===== config.mk =====
export PLATFORM = ihp-sg13g2
export DESIGN_NAME = fnd_scan_ctrl
export DESIGN_NICKNAME = d
export VERILOG_FILES = /design/src/rtl/fnd_pkg.sv /design/src/rtl/fnd_tick_gen.sv /design/src/rtl/fnd_scan_ctrl.sv
export SDC_FILE = /design/constraint.sdc
export NUM_CORES = 1
export LEC_CHECK = 0
export BUFFER_PORTS_ARGS = -buffer_cell sg13g2_buf_2
export CELL_PAD_IN_SITES_DETAIL_PLACEMENT = 1
export CELL_PAD_IN_SITES_GLOBAL_PLACEMENT = 2
export CORE_ASPECT_RATIO = 0.9
export CORE_MARGIN = 20
export CORE_UTILIZATION = 43
export DETAILED_ROUTE_END_ITERATION = 8
export HOLD_SLACK_MARGIN = 0.08
export MAX_ROUTING_LAYER = Metal4
export PLACE_DENSITY_LB_ADDON = 0.1
export SLEW_MARGIN = 10
export SYNTH_ARGS = -nofsm -noshare
export SYNTH_HDL_FRONTEND = slang
export SYNTH_HIERARCHICAL = 1
export SYNTH_SLANG_ARGS = --single-unit

===== constraint.sdc =====
create_clock -name i_clk -period 4 [get_ports i_clk]
set_input_delay 0.6 -clock i_clk [delete_from_list [all_inputs] [get_ports i_clk]]
set_output_delay 0.6 -clock i_clk [all_outputs]
set_load 0.01 [all_outputs]

===== src/rtl/fnd_pkg.sv =====
// Shared types and constants for the seven-segment digit scan controller.
package fnd_pkg;

    // Width of the digit-select index driven to the BCD mux.
    localparam int FND_DIGIT_W = 2;

    // All commons released (active-low commons, so every digit dark).
    localparam logic [3:0] FND_COM_OFF = 4'b1111;

    // Scan controller states.
    typedef enum logic [1:0] {
        ST_IDLE  = 2'd0,
        ST_BLANK = 2'd1,
        ST_DRIVE = 2'd2
    } fnd_state_e;

    // Active-low common pattern that lights exactly one digit.
    function automatic logic [3:0] fnd_com_for(input logic [FND_DIGIT_W-1:0] digit);
        logic [3:0] one_hot;
        one_hot = 4'b0001 << digit;
        return ~one_hot;
    endfunction

endpackage


===== src/rtl/fnd_tick_gen.sv =====
// Modulo-TERM counter with synchronous clear and a terminal-count pulse.
// o_tc is high in the last enabled cycle of each TERM-cycle period; the
// count wraps to zero on the same edge.
module fnd_tick_gen #(
    parameter int unsigned TERM = 4
) (
    input  logic i_clk,
    input  logic i_rst_n,
    input  logic i_clr,
    input  logic i_en,
    output logic o_tc
);

    localparam int W = (TERM > 1) ? $clog2(TERM) : 1;
    localparam logic [W-1:0] LAST = W'(TERM - 1);

    logic [W-1:0] cnt_q;
    logic [W-1:0] cnt_d;

    // Next count: clear wins, otherwise advance and wrap at the terminal value.
    always_comb begin
        cnt_d = cnt_q;
        if (i_clr) begin
            cnt_d = '0;
        end else if (i_en) begin
            if (cnt_q == LAST) begin
                cnt_d = '0;
            end else begin
                cnt_d = cnt_q + W'(1);
            end
        end else begin
            cnt_d = cnt_q;
        end
    end

    // Count register.
    always_ff @(posedge i_clk or negedge i_rst_n) begin
        if (!i_rst_n) begin
            cnt_q <= '0;
        end else begin
            cnt_q <= cnt_d;
        end
    end

    assign o_tc = i_en & ~i_clr & (cnt_q == LAST);

endmodule


===== src/rtl/fnd_scan_ctrl.sv =====
// Multiplexed seven-segment digit scanner.
// Build option FND_GHOST_BLANK_EN: when defined, an all-off BLANK gap of
// BLANK_CYCLES is inserted before every digit to suppress ghosting; when
// undefined, digits are driven back to back for SCAN_DIV cycles each.
import fnd_pkg::*;

module fnd_scan_ctrl #(
    parameter int unsigned SCAN_DIV     = 100000,
    parameter int unsigned BLANK_CYCLES = 1000,
    parameter int unsigned NUM_DIGITS   = 2
) (
    input  logic                   i_clk,
    input  logic                   i_rst_n,
    input  logic                   i_enable,
    output logic [FND_DIGIT_W-1:0] o_counter_Mux,
    output logic [3:0]             o_fnd_com,
    output logic                   o_digit_tick
);

    localparam logic [FND_DIGIT_W-1:0] LAST_DIGIT = FND_DIGIT_W'(NUM_DIGITS - 1);

    logic                   rst_sync_q;
    logic                   rst_n_s;
    fnd_state_e             state_q, state_d;
    logic [FND_DIGIT_W-1:0] digit_q, digit_d;
    logic [3:0]             com_q, com_d;
    logic                   tick_q, tick_d;
    logic                   drive_tc_s;
    logic                   blank_tc_s;

    // Reset synchronizer: asserts asynchronously, releases on a clock edge,
    // so the FSM makes its first move one edge after i_rst_n rises.
    always_ff @(posedge i_clk or negedge i_rst_n) begin
        if (!i_rst_n) begin
            rst_sync_q <= 1'b0;
        end else begin
            rst_sync_q <= 1'b1;
        end
    end

    assign rst_n_s = rst_sync_q;

    fnd_tick_gen #(
        .TERM (SCAN_DIV)
    ) u_drive_cnt (
        .i_clk   (i_clk),
        .i_rst_n (rst_n_s),
        .i_clr   ((state_q != ST_DRIVE) | ~i_enable),
        .i_en    (state_q == ST_DRIVE),
        .o_tc    (drive_tc_s)
    );

`ifdef FND_GHOST_BLANK_EN
    fnd_tick_gen #(
        .TERM (BLANK_CYCLES)
    ) u_blank_cnt (
        .i_clk   (i_clk),
        .i_rst_n (rst_n_s),
        .i_clr   ((state_q != ST_BLANK) | ~i_enable),
        .i_en    (state_q == ST_BLANK),
        .o_tc    (blank_tc_s)
    );
`else
    // No blank gap in this build: BLANK is unreachable and would leave at once.
    logic [31:0] unused_blank_cycles_s;
    assign unused_blank_cycles_s = 32'(BLANK_CYCLES);
    assign blank_tc_s = 1'b1;
`endif

    // Next state, next digit, tick and the commons pattern of the next state.
    always_comb begin
        state_d = state_q;
        digit_d = digit_q;
        tick_d  = 1'b0;
        if (!i_enable) begin
            state_d = ST_IDLE;
            digit_d = '0;
        end else begin
            case (state_q)
                ST_IDLE: begin
                    digit_d = '0;
`ifdef FND_GHOST_BLANK_EN
                    state_d = ST_BLANK;
`else
                    state_d = ST_DRIVE;
`endif
                end
                ST_BLANK: begin
                    if (blank_tc_s) begin
                        state_d = ST_DRIVE;
                    end else begin
                        state_d = ST_BLANK;
                    end
                end
                ST_DRIVE: begin
                    if (drive_tc_s) begin
                        tick_d  = 1'b1;
                        digit_d = (digit_q == LAST_DIGIT) ? '0 : digit_q + FND_DIGIT_W'(1);
`ifdef FND_GHOST_BLANK_EN
                        state_d = ST_BLANK;
`else
                        state_d = ST_DRIVE;
`endif
                    end else begin
                        state_d = ST_DRIVE;
                    end
                end
                default: begin
                    state_d = ST_IDLE;
                    digit_d = '0;
                end
            endcase
        end
        if (state_d == ST_DRIVE) begin
            com_d = fnd_com_for(digit_d);
        end else begin
            com_d = FND_COM_OFF;
        end
    end

    // State and registered outputs.
    always_ff @(posedge i_clk or negedge rst_n_s) begin
        if (!rst_n_s) begin
            state_q <= ST_IDLE;
            digit_q <= '0;
            com_q   <= FND_COM_OFF;
            tick_q  <= 1'b0;
        end else begin
            state_q <= state_d;
            digit_q <= digit_d;
            com_q   <= com_d;
            tick_q  <= tick_d;
        end
    end

    assign o_counter_Mux = digit_q;
    assign o_fnd_com     = com_q;
    assign o_digit_tick  = tick_q;

endmodule


==> flow_summary.rst, run 1 <==
.. list-table::
   :header-rows: 1

   * - Metric
     - Value
   * - Tap Count
     - 0
   * - Kind of path behind the tightest hold check
     - register to register
   * - Number of buffers and inverters on the critical path
     - 0
   * - Max Fanout on Critical Path
     - 6
   * - Layout-stage area growth over the synthesis result
     - 7.963%
   * - Area of the core region
     - 4966 um^2
   * - Die footprint
     - roughly 13,000 um^2
   * - Final Setup Violations
     - 0
   * - Post-synth cell types
     - 26
   * - Lkg Pwr
     - ~0.15 uW
   * - Sw Share
     - roughly 14%
   * - Critical Setup Path Class
     - register to register
   * - Number of global-route vias before repair
     - ~1,000
   * - CP cell instances
     - nand3_1 -> nor4_1 -> and2_1 -> nor2b_1 -> or3_1 -> nand3_1 -> and2_1
   * - Cell area after synthesis
     - between 2000 and 2500 um^2
   * - Floorplan die height
     - approximately 110 um
   * - Maximum number of pins on one net before global-route repair
     - 9
   * - Global-route congestion overflow total
     - 0
   * - Max Clock Freq
     - approximately 640 MHz
   * - Post-Layout Cell Count
     - 156
   * - Layout Skew
     - 4.647 ps
   * - Compound-cell area share of the yosys netlist
     - just under 6%
   * - # Max-Cap Violations
     - 0
   * - DP Worst Slack
     - ~2400 ps
   * - Effective utilization at floorplan
     - 46.80%
   * - Count of inserted antenna diode cells
     - 0
   * - Sort of element at the start of the critical path
     - register
   * - Logic pwr share
     - 2.4%
   * - Cell with the largest stage delay on the worst path
     - nand3_1
   * - TritonCTS clock tree
     - built
   * - Count of mapped cells out of synthesis
     - approximately 140
   * - Average wire per standard cell
     - 26.02 um
   * - Yosys synthesis warning count
     - 4
   * - Worst Setup End Kind
     - register
   * - Req. time, crit path
     - a little over 4000 ps
   * - Worst slew slack as a fraction of its limit
     - 84.32%
   * - Clk buf depth
     - 2
   * - Initial DRT Pass Iterations
     - 4
   * - Sequential fraction of the synthesis area
     - about 55%
   * - Total power per unit cell area
     - approximately 190 nW/um^2
   * - Transition time at the pin with the least slew margin
     - about 390 ps
   * - Largest vdd supply drop
     - around 1600 uV
   * - Outcome
     - finished, final reports clean
   * - Multiplexer share of the synthesized area
     - between 2 and 2.5%
   * - Clock transition at the registers of the reported paths
     - 50 ps
   * - CTS-repair resized insts
     - 0
   * - Period utilisation layout
     - 39.11%
   * - Net count after synthesis
     - approximately 140
   * - Cells taking the most area after synthesis
     - dfrbpq_1 (55%), nor2_1 (5.9%), xnor2_1 (3.7%)
   * - Xor/xnor share of the synthesized area
     - between 5 and 6%
   * - Flip-flop and latch count after synthesis
     - 26
   * - Part of the power in registers
     - between 70% and 80%
   * - Number of cells in the design after placement
     - about 150
   * - Worst hold margin
     - roughly 300 ps
   * - Clock sink count
     - 26
   * - Internal cell power
     - ~400 uW
   * - Number of antenna violations at the first check in global routing
     - 0
   * - Average vias per placed instance
     - roughly 6.4
   * - Post-synthesis simple-gate area fraction
     - 27.25%
   * - Most frequent cells in the layout
     - dfrbpq_1 (26), nor2_1 (19), inv_1 (11)
   * - Global-route wire length before repair
     - 6724 um
   * - Maximum single-stage delay on the critical path
     - ~300 ps
   * - Final Total Pwr
     - roughly 470 uW
   * - Total count of hold-check failures in the final report
     - 0
   * - First DRT Iteration DRCs
     - 40
   * - Clock insertion delay at the later pin of the skew report
     - 200 ps
   * - H-tree levels
     - 2
   * - Overall die width
     - roughly 120 um
   * - RSZ-0062 raised after global routing
     - false
   * - Number of max-fanout violations in the final report
     - 0
   * - Yosys top cell area share
     - 54.80%
   * - Setup TNS
     - 0 ps
   * - IO Pins
     - 10
   * - Syn avg cell area
     - 17.22 um^2
   * - Clk network pwr share
     - ~22%
   * - Commonest non-fill, non-tap cell in the layout
     - dfrbpq_1
   * - Number of I/O port buffers
     - 9
   * - Hold bufs inserted after CTS
     - 0
   * - Post-CTS setup-driven buffer insertion count
     - 0
   * - Arrival time at the worst endpoint
     - 1650 ps
   * - Total number of placement rows
     - 17
   * - Final HPWL from detailed placement
     - around 3100 um
   * - Final period demand of the worst path
     - about 1600 ps
   * - Clock root cell
     - buf_4
   * - Main combinational cell family by area after synthesis
     - simple AND/OR/NAND/NOR gates
   * - Total length of routed wires
     - roughly 4100 um
   * - Placer congestion estimate
     - between 0.5 and 0.6
   * - PnR worst setup slack
     - roughly 2400 ps
   * - Ratio of cells with drive above 1 in the final layout
     - under 10%
   * - Final slew viol count
     - 0
   * - Top Family by Delay on Critical Path
     - simple AND/OR/NAND/NOR gates
   * - Global-route usage over all layers
     - 6.561%
   * - Layout net count
     - between 150 and 200
   * - Via Count
     - roughly 990
   * - Final antenna-violating net count
     - 0
   * - Remaining DRCs
     - 0
   * - Cell type contributing the most total cell area after synthesis
     - dfrbpq_1
   * - Net switching power
     - 66.81 uW
   * - Number of buffers created by CTS
     - 5
==> cell families after synthesis <==
group,after synthesis
buf+inv,12
simple gates,70
other cells,1
xor+xnor,9
compound gates,14
mux,3
flops,26
==> worst paths after layout <==
check | start | to | slack [ps] | cells past startpoint
min | o_counter_Mux[1]$_DFF_PN0_ | o_fnd_com[1]$_DFF_PN1_ | 300 | 1
max reg2reg | u_drive_cnt/cnt_q[2]$_DFFE_PN0P_ | o_fnd_com[0]$_DFF_PN1_ | 2440 | 7
max | u_drive_cnt/cnt_q[2]$_DFFE_PN0P_ | o_fnd_com[0]$_DFF_PN1_ | 2440 | 7
max in group asynchronous | rst_n_s$_DFF_PN0_ | o_fnd_com[1]$_DFF_PN1_ | 3080 | 2
min in group asynchronous | rst_n_s$_DFF_PN0_ | u_drive_cnt/cnt_q[9]$_DFFE_PN0P_ | 400 | 0
min reg2reg | o_counter_Mux[1]$_DFF_PN0_ | o_fnd_com[1]$_DFF_PN1_ | 300 | 1
==> metrics by stage <==
step / cell area (um^2) / utilization (%)
2_1_floorplan: 2324 / -
3_3_place_gp: 2426 / 48.85
3_5_place_dp: 2426 / 48.85
4_1_cts: 2509 / 50.53
5_1_grt: 2509 / 50.53
6_report: 2509 / 50.53
==> cell usage after synthesis, drive strengths merged <==
master / number
a21o: 1
a22oi: 4
and2: 2
and3: 2
buf: 3
dfrbpq: 26
inv: 9
mux2: 3
nand2: 10
nand2b: 5
nand3: 6
nand3b: 1
nand4: 4
nor2: 19
nor2b: 6
nor3: 5
nor4: 7
o21ai: 9
or2: 1
or3: 1
or4: 1
tiehi: 1
xnor2: 6
xor2: 3
==> per-layer routing <==
layer / vias to the layer above / global-route usage [%] / wire length [um]
Metal1: 523 / - / -
Metal2: 461 / 12.11 / 2290
Metal3: 10 / 7.273 / 1737
Metal4: 0 / 0.07294 / 31
Metal5: - / - / 0
==> final cells by class <==
class	count	area (um^2)
fillers	344	2457
flip-flops and latches	26	1274
multi-input cells	96	956.2
repair buffers	17	139.7
clock buffers	5	72.58
inverters	9	48.99
clock inverters	2	10.89
tie cells	1	7.258
==> sequential cells by signal, indices dropped and copies added (netlist names) <==
register and cells:
state_q 1, o_fnd_com 4, rst_n_s 1, o_digit_tick 1, o_counter_Mux 2, u_drive_cnt/cnt_q 17
==> power groups by stage <==
stage | combinational [uW] | sequential [uW] | clock, uW
final | 11.4 | 353 | 105
after global routing | 13.0 | 353 | 114
after floorplan | 5.27 | 360 | 0
after detailed placement | 11.6 | 358 | 0
after CTS | 11.7 | 353 | 106
after global placement | 10.9 | 358 | 0
Power figures use the tool's default switching activity.
==> run 2: changes to the inputs <==
Settings changed: CORE_UTILIZATION 43 to 36.
Clock period 4 ns to 1.4 ns, I/O delays scaled along.
==> flow_summary.rst, run 2 (synthesized netlist as in run 1, its figures left out) <==
.. list-table::
   :header-rows: 1

   * - Metric
     - Value
   * - Overall die width
     - between 100 and 150 um
   * - Layout Skew
     - 3.668 ps
   * - Transition time at the pin with the least slew margin
     - 265.4 ps
   * - Post-Layout Cell Count
     - about 170
   * - Max FFs per register
     - 17
   * - Final HPWL from detailed placement
     - ~3100 um
   * - Final slew viol count
     - 0
   * - Kind of path behind the tightest hold check
     - primary input to register
   * - Worst slew slack as a fraction of its limit
     - between 80 and 90%
   * - RSZ-0062 raised after global routing
     - false
   * - Metal2 Wirelength
     - between 2000 and 2500 um
   * - Floorplan die height
     - 116.2 um
   * - Global-route wire length before repair
     - 6753 um
   * - Instance area after placement
     - roughly 2500 um^2
   * - Arrival time at the worst endpoint
     - 1370 ps
   * - Setup TNS
     - 0 ps
   * - Final period demand of the worst path
     - ~1300 ps
   * - Area of the core region
     - around 6100 um^2
   * - Number of I/O port buffers
     - 9
   * - Average vias per placed instance
     - 6.065
   * - Lkg Pwr
     - 0.2070 uW
   * - Global-route congestion overflow total
     - 0
   * - Area of all placed cells without fillers
     - approximately 2600 um^2
   * - Total count of hold-check failures in the final report
     - 0
   * - Hold Startpoint
     - i_enable
   * - Clock transition at the registers of the reported paths
     - roughly 50 ps
   * - Most frequent cells in the layout
     - dfrbpq_1 (26), nor2_1 (19), buf_1 (19)
   * - Clock sink count
     - 26
   * - Final Setup Violations
     - 0
   * - Sort of element at the start of the critical path
     - register
   * - Total power per unit cell area
     - slightly above 500 nW/um^2
   * - Initial DRT Pass Iterations
     - 3
   * - H-tree levels
     - 2
   * - # Max-Cap Violations
     - 0
   * - Count of inserted antenna diode cells
     - 0
   * - Period utilisation layout
     - ~91%
   * - Worst Setup End Kind
     - register
   * - Routed wire length on Metal3
     - ~1900 um
   * - Commonest non-fill, non-tap cell in the layout
     - dfrbpq_1
   * - First DRT Iteration DRCs
     - 61
   * - Hold worst-path end
     - state_q[1]$_DFF_PN0_
   * - IO Pins
     - 10
   * - Average wire per standard cell
     - 24.71 um
   * - Outcome
     - finished, final reports clean
   * - Total length of routed wires
     - 4152 um
   * - Via Count
     - between 1,000 and 1,500
   * - Clock insertion delay at the later pin of the skew report
     - approximately 200 ps
   * - Path depth of the worst reg2reg path
     - 7
   * - Wire length on Metal4
     - ~7 um
   * - Most flops, register
     - u_drive_cnt/cnt_q
   * - Capturing point of the worst reg2reg path
     - o_fnd_com[0]$_DFF_PN1_
   * - WHS Path Cells
     - 1
   * - Global-route usage over all layers
     - between 5 and 6%
   * - Number of antenna violations at the first check in global routing
     - 0
   * - Maximum number of pins on one net before global-route repair
     - 9
   * - Placer congestion estimate
     - roughly 0.57
   * - TritonCTS clock tree
     - built
   * - Max Clock Freq
     - approximately 780 MHz
   * - Final antenna-violating net count
     - 0
   * - Clock root cell
     - buf_4
   * - Critical Setup Path Class
     - register to register
   * - Effective utilization at floorplan
     - 38.31%
   * - Req. time, crit path
     - 1490 ps
   * - Ratio of cells with drive above 1 in the final layout
     - 10.12%
   * - Remaining DRCs
     - 0
   * - Layout-stage area growth over the synthesis result
     - 12.18%
   * - Number of max-fanout violations in the final report
     - 0
   * - Fill count
     - approximately 430
   * - Post-Route Utilization
     - a little over two fifths
   * - Internal reg-to-reg setup slack
     - around 120 ps
   * - Number of global-route vias before repair
     - 1,114
   * - Number of buffers created by CTS
     - 5
   * - Total number of placement rows
     - 19
   * - Clk buf depth
     - 2
   * - Launch point of the worst reg-to-reg path
     - u_drive_cnt/cnt_q[10]$_DFFE_PN0P_
   * - Tap Count
     - 0
   * - Layout net count
     - 171
   * - Max Fanout on Critical Path
     - 5
   * - Number of cells in the design after placement
     - 160
   * - Largest vdd supply drop
     - between 2000 and 2500 uV
   * - Die footprint
     - 14,490 um^2
## run 2: cell count changes in the layout (fill, tap and decap cells not counted), sizes merged
cell  previous run  this run
buf             22        34
## run 2: layout make-up
type                            count  area (um^2)  area share [%]
Clock buffer                        5        72.58           2.784
Clock inverter                      2        10.89          0.4175
Inverter                            9        48.99           1.879
Multi-Input combinational cell     96        959.8           36.81
Sequential cell                    26         1274           48.85
Tie cell                            1        7.258          0.2784
Timing Repair Buffer               29        234.1           8.977
## run 2: how the worst max path moves through the flow
stage,start,to,cells past startpoint
2_1_floorplan,u_drive_cnt/cnt_q[2]$_DFFE_PN0P_,o_fnd_com[0]$_DFF_PN1_,8
3_3_place_gp,u_drive_cnt/cnt_q[7]$_DFFE_PN0P_,o_fnd_com[0]$_DFF_PN1_,7
3_5_place_dp,u_drive_cnt/cnt_q[10]$_DFFE_PN0P_,o_fnd_com[0]$_DFF_PN1_,7
4_1_cts,u_drive_cnt/cnt_q[10]$_DFFE_PN0P_,o_fnd_com[1]$_DFF_PN1_,6
5_1_grt,u_drive_cnt/cnt_q[7]$_DFFE_PN0P_,o_fnd_com[1]$_DFF_PN1_,6
6_report,u_drive_cnt/cnt_q[10]$_DFFE_PN0P_,o_fnd_com[0]$_DFF_PN1_,7
## run 2: what timing repair did
action,4_1_cts,5_1_grt
resized for setup,0,1
setup buffers,0,1
hold buffers,0,0
setup endpoints to repair,0,5
## run 2: through the flow
stage	hold slack, ps	total power [uW]	worst slack, ps
2_1_floorplan	242.2	1042	79.13
6_report	122.5	1344	123.0
3_3_place_gp	286.5	1057	83.23
4_1_cts	115.7	1358	44.69
5_1_grt	112.4	1388	21.57
3_5_place_dp	286.0	1058	65.88
## run 2: power by group
part,internal (uW),switching (uW),total [uW]
registers,1000,4.29,1010
clock network,136,164,300
logic,10.6,25.0,35.6
## run 2: worst max-delay path: stages, from the launching register on
cell and delay (ps):
dfrbpq_1 230, nand4_1 170, nor4_1 210, and2_1 140
nor2b_2 150, or3_1 110, nand3_1 70, and2_1 90
## run 2: routing by layer
layer | share of wire, % | vias up | GRT usage, %
Metal3 | 46 | 2 | 6.837
Metal5 | 0 | - | -
Metal2 | 53 | 471 | 10.10
Metal4 | 0.17 | 0 | 0
Metal1 | - | 546 | -
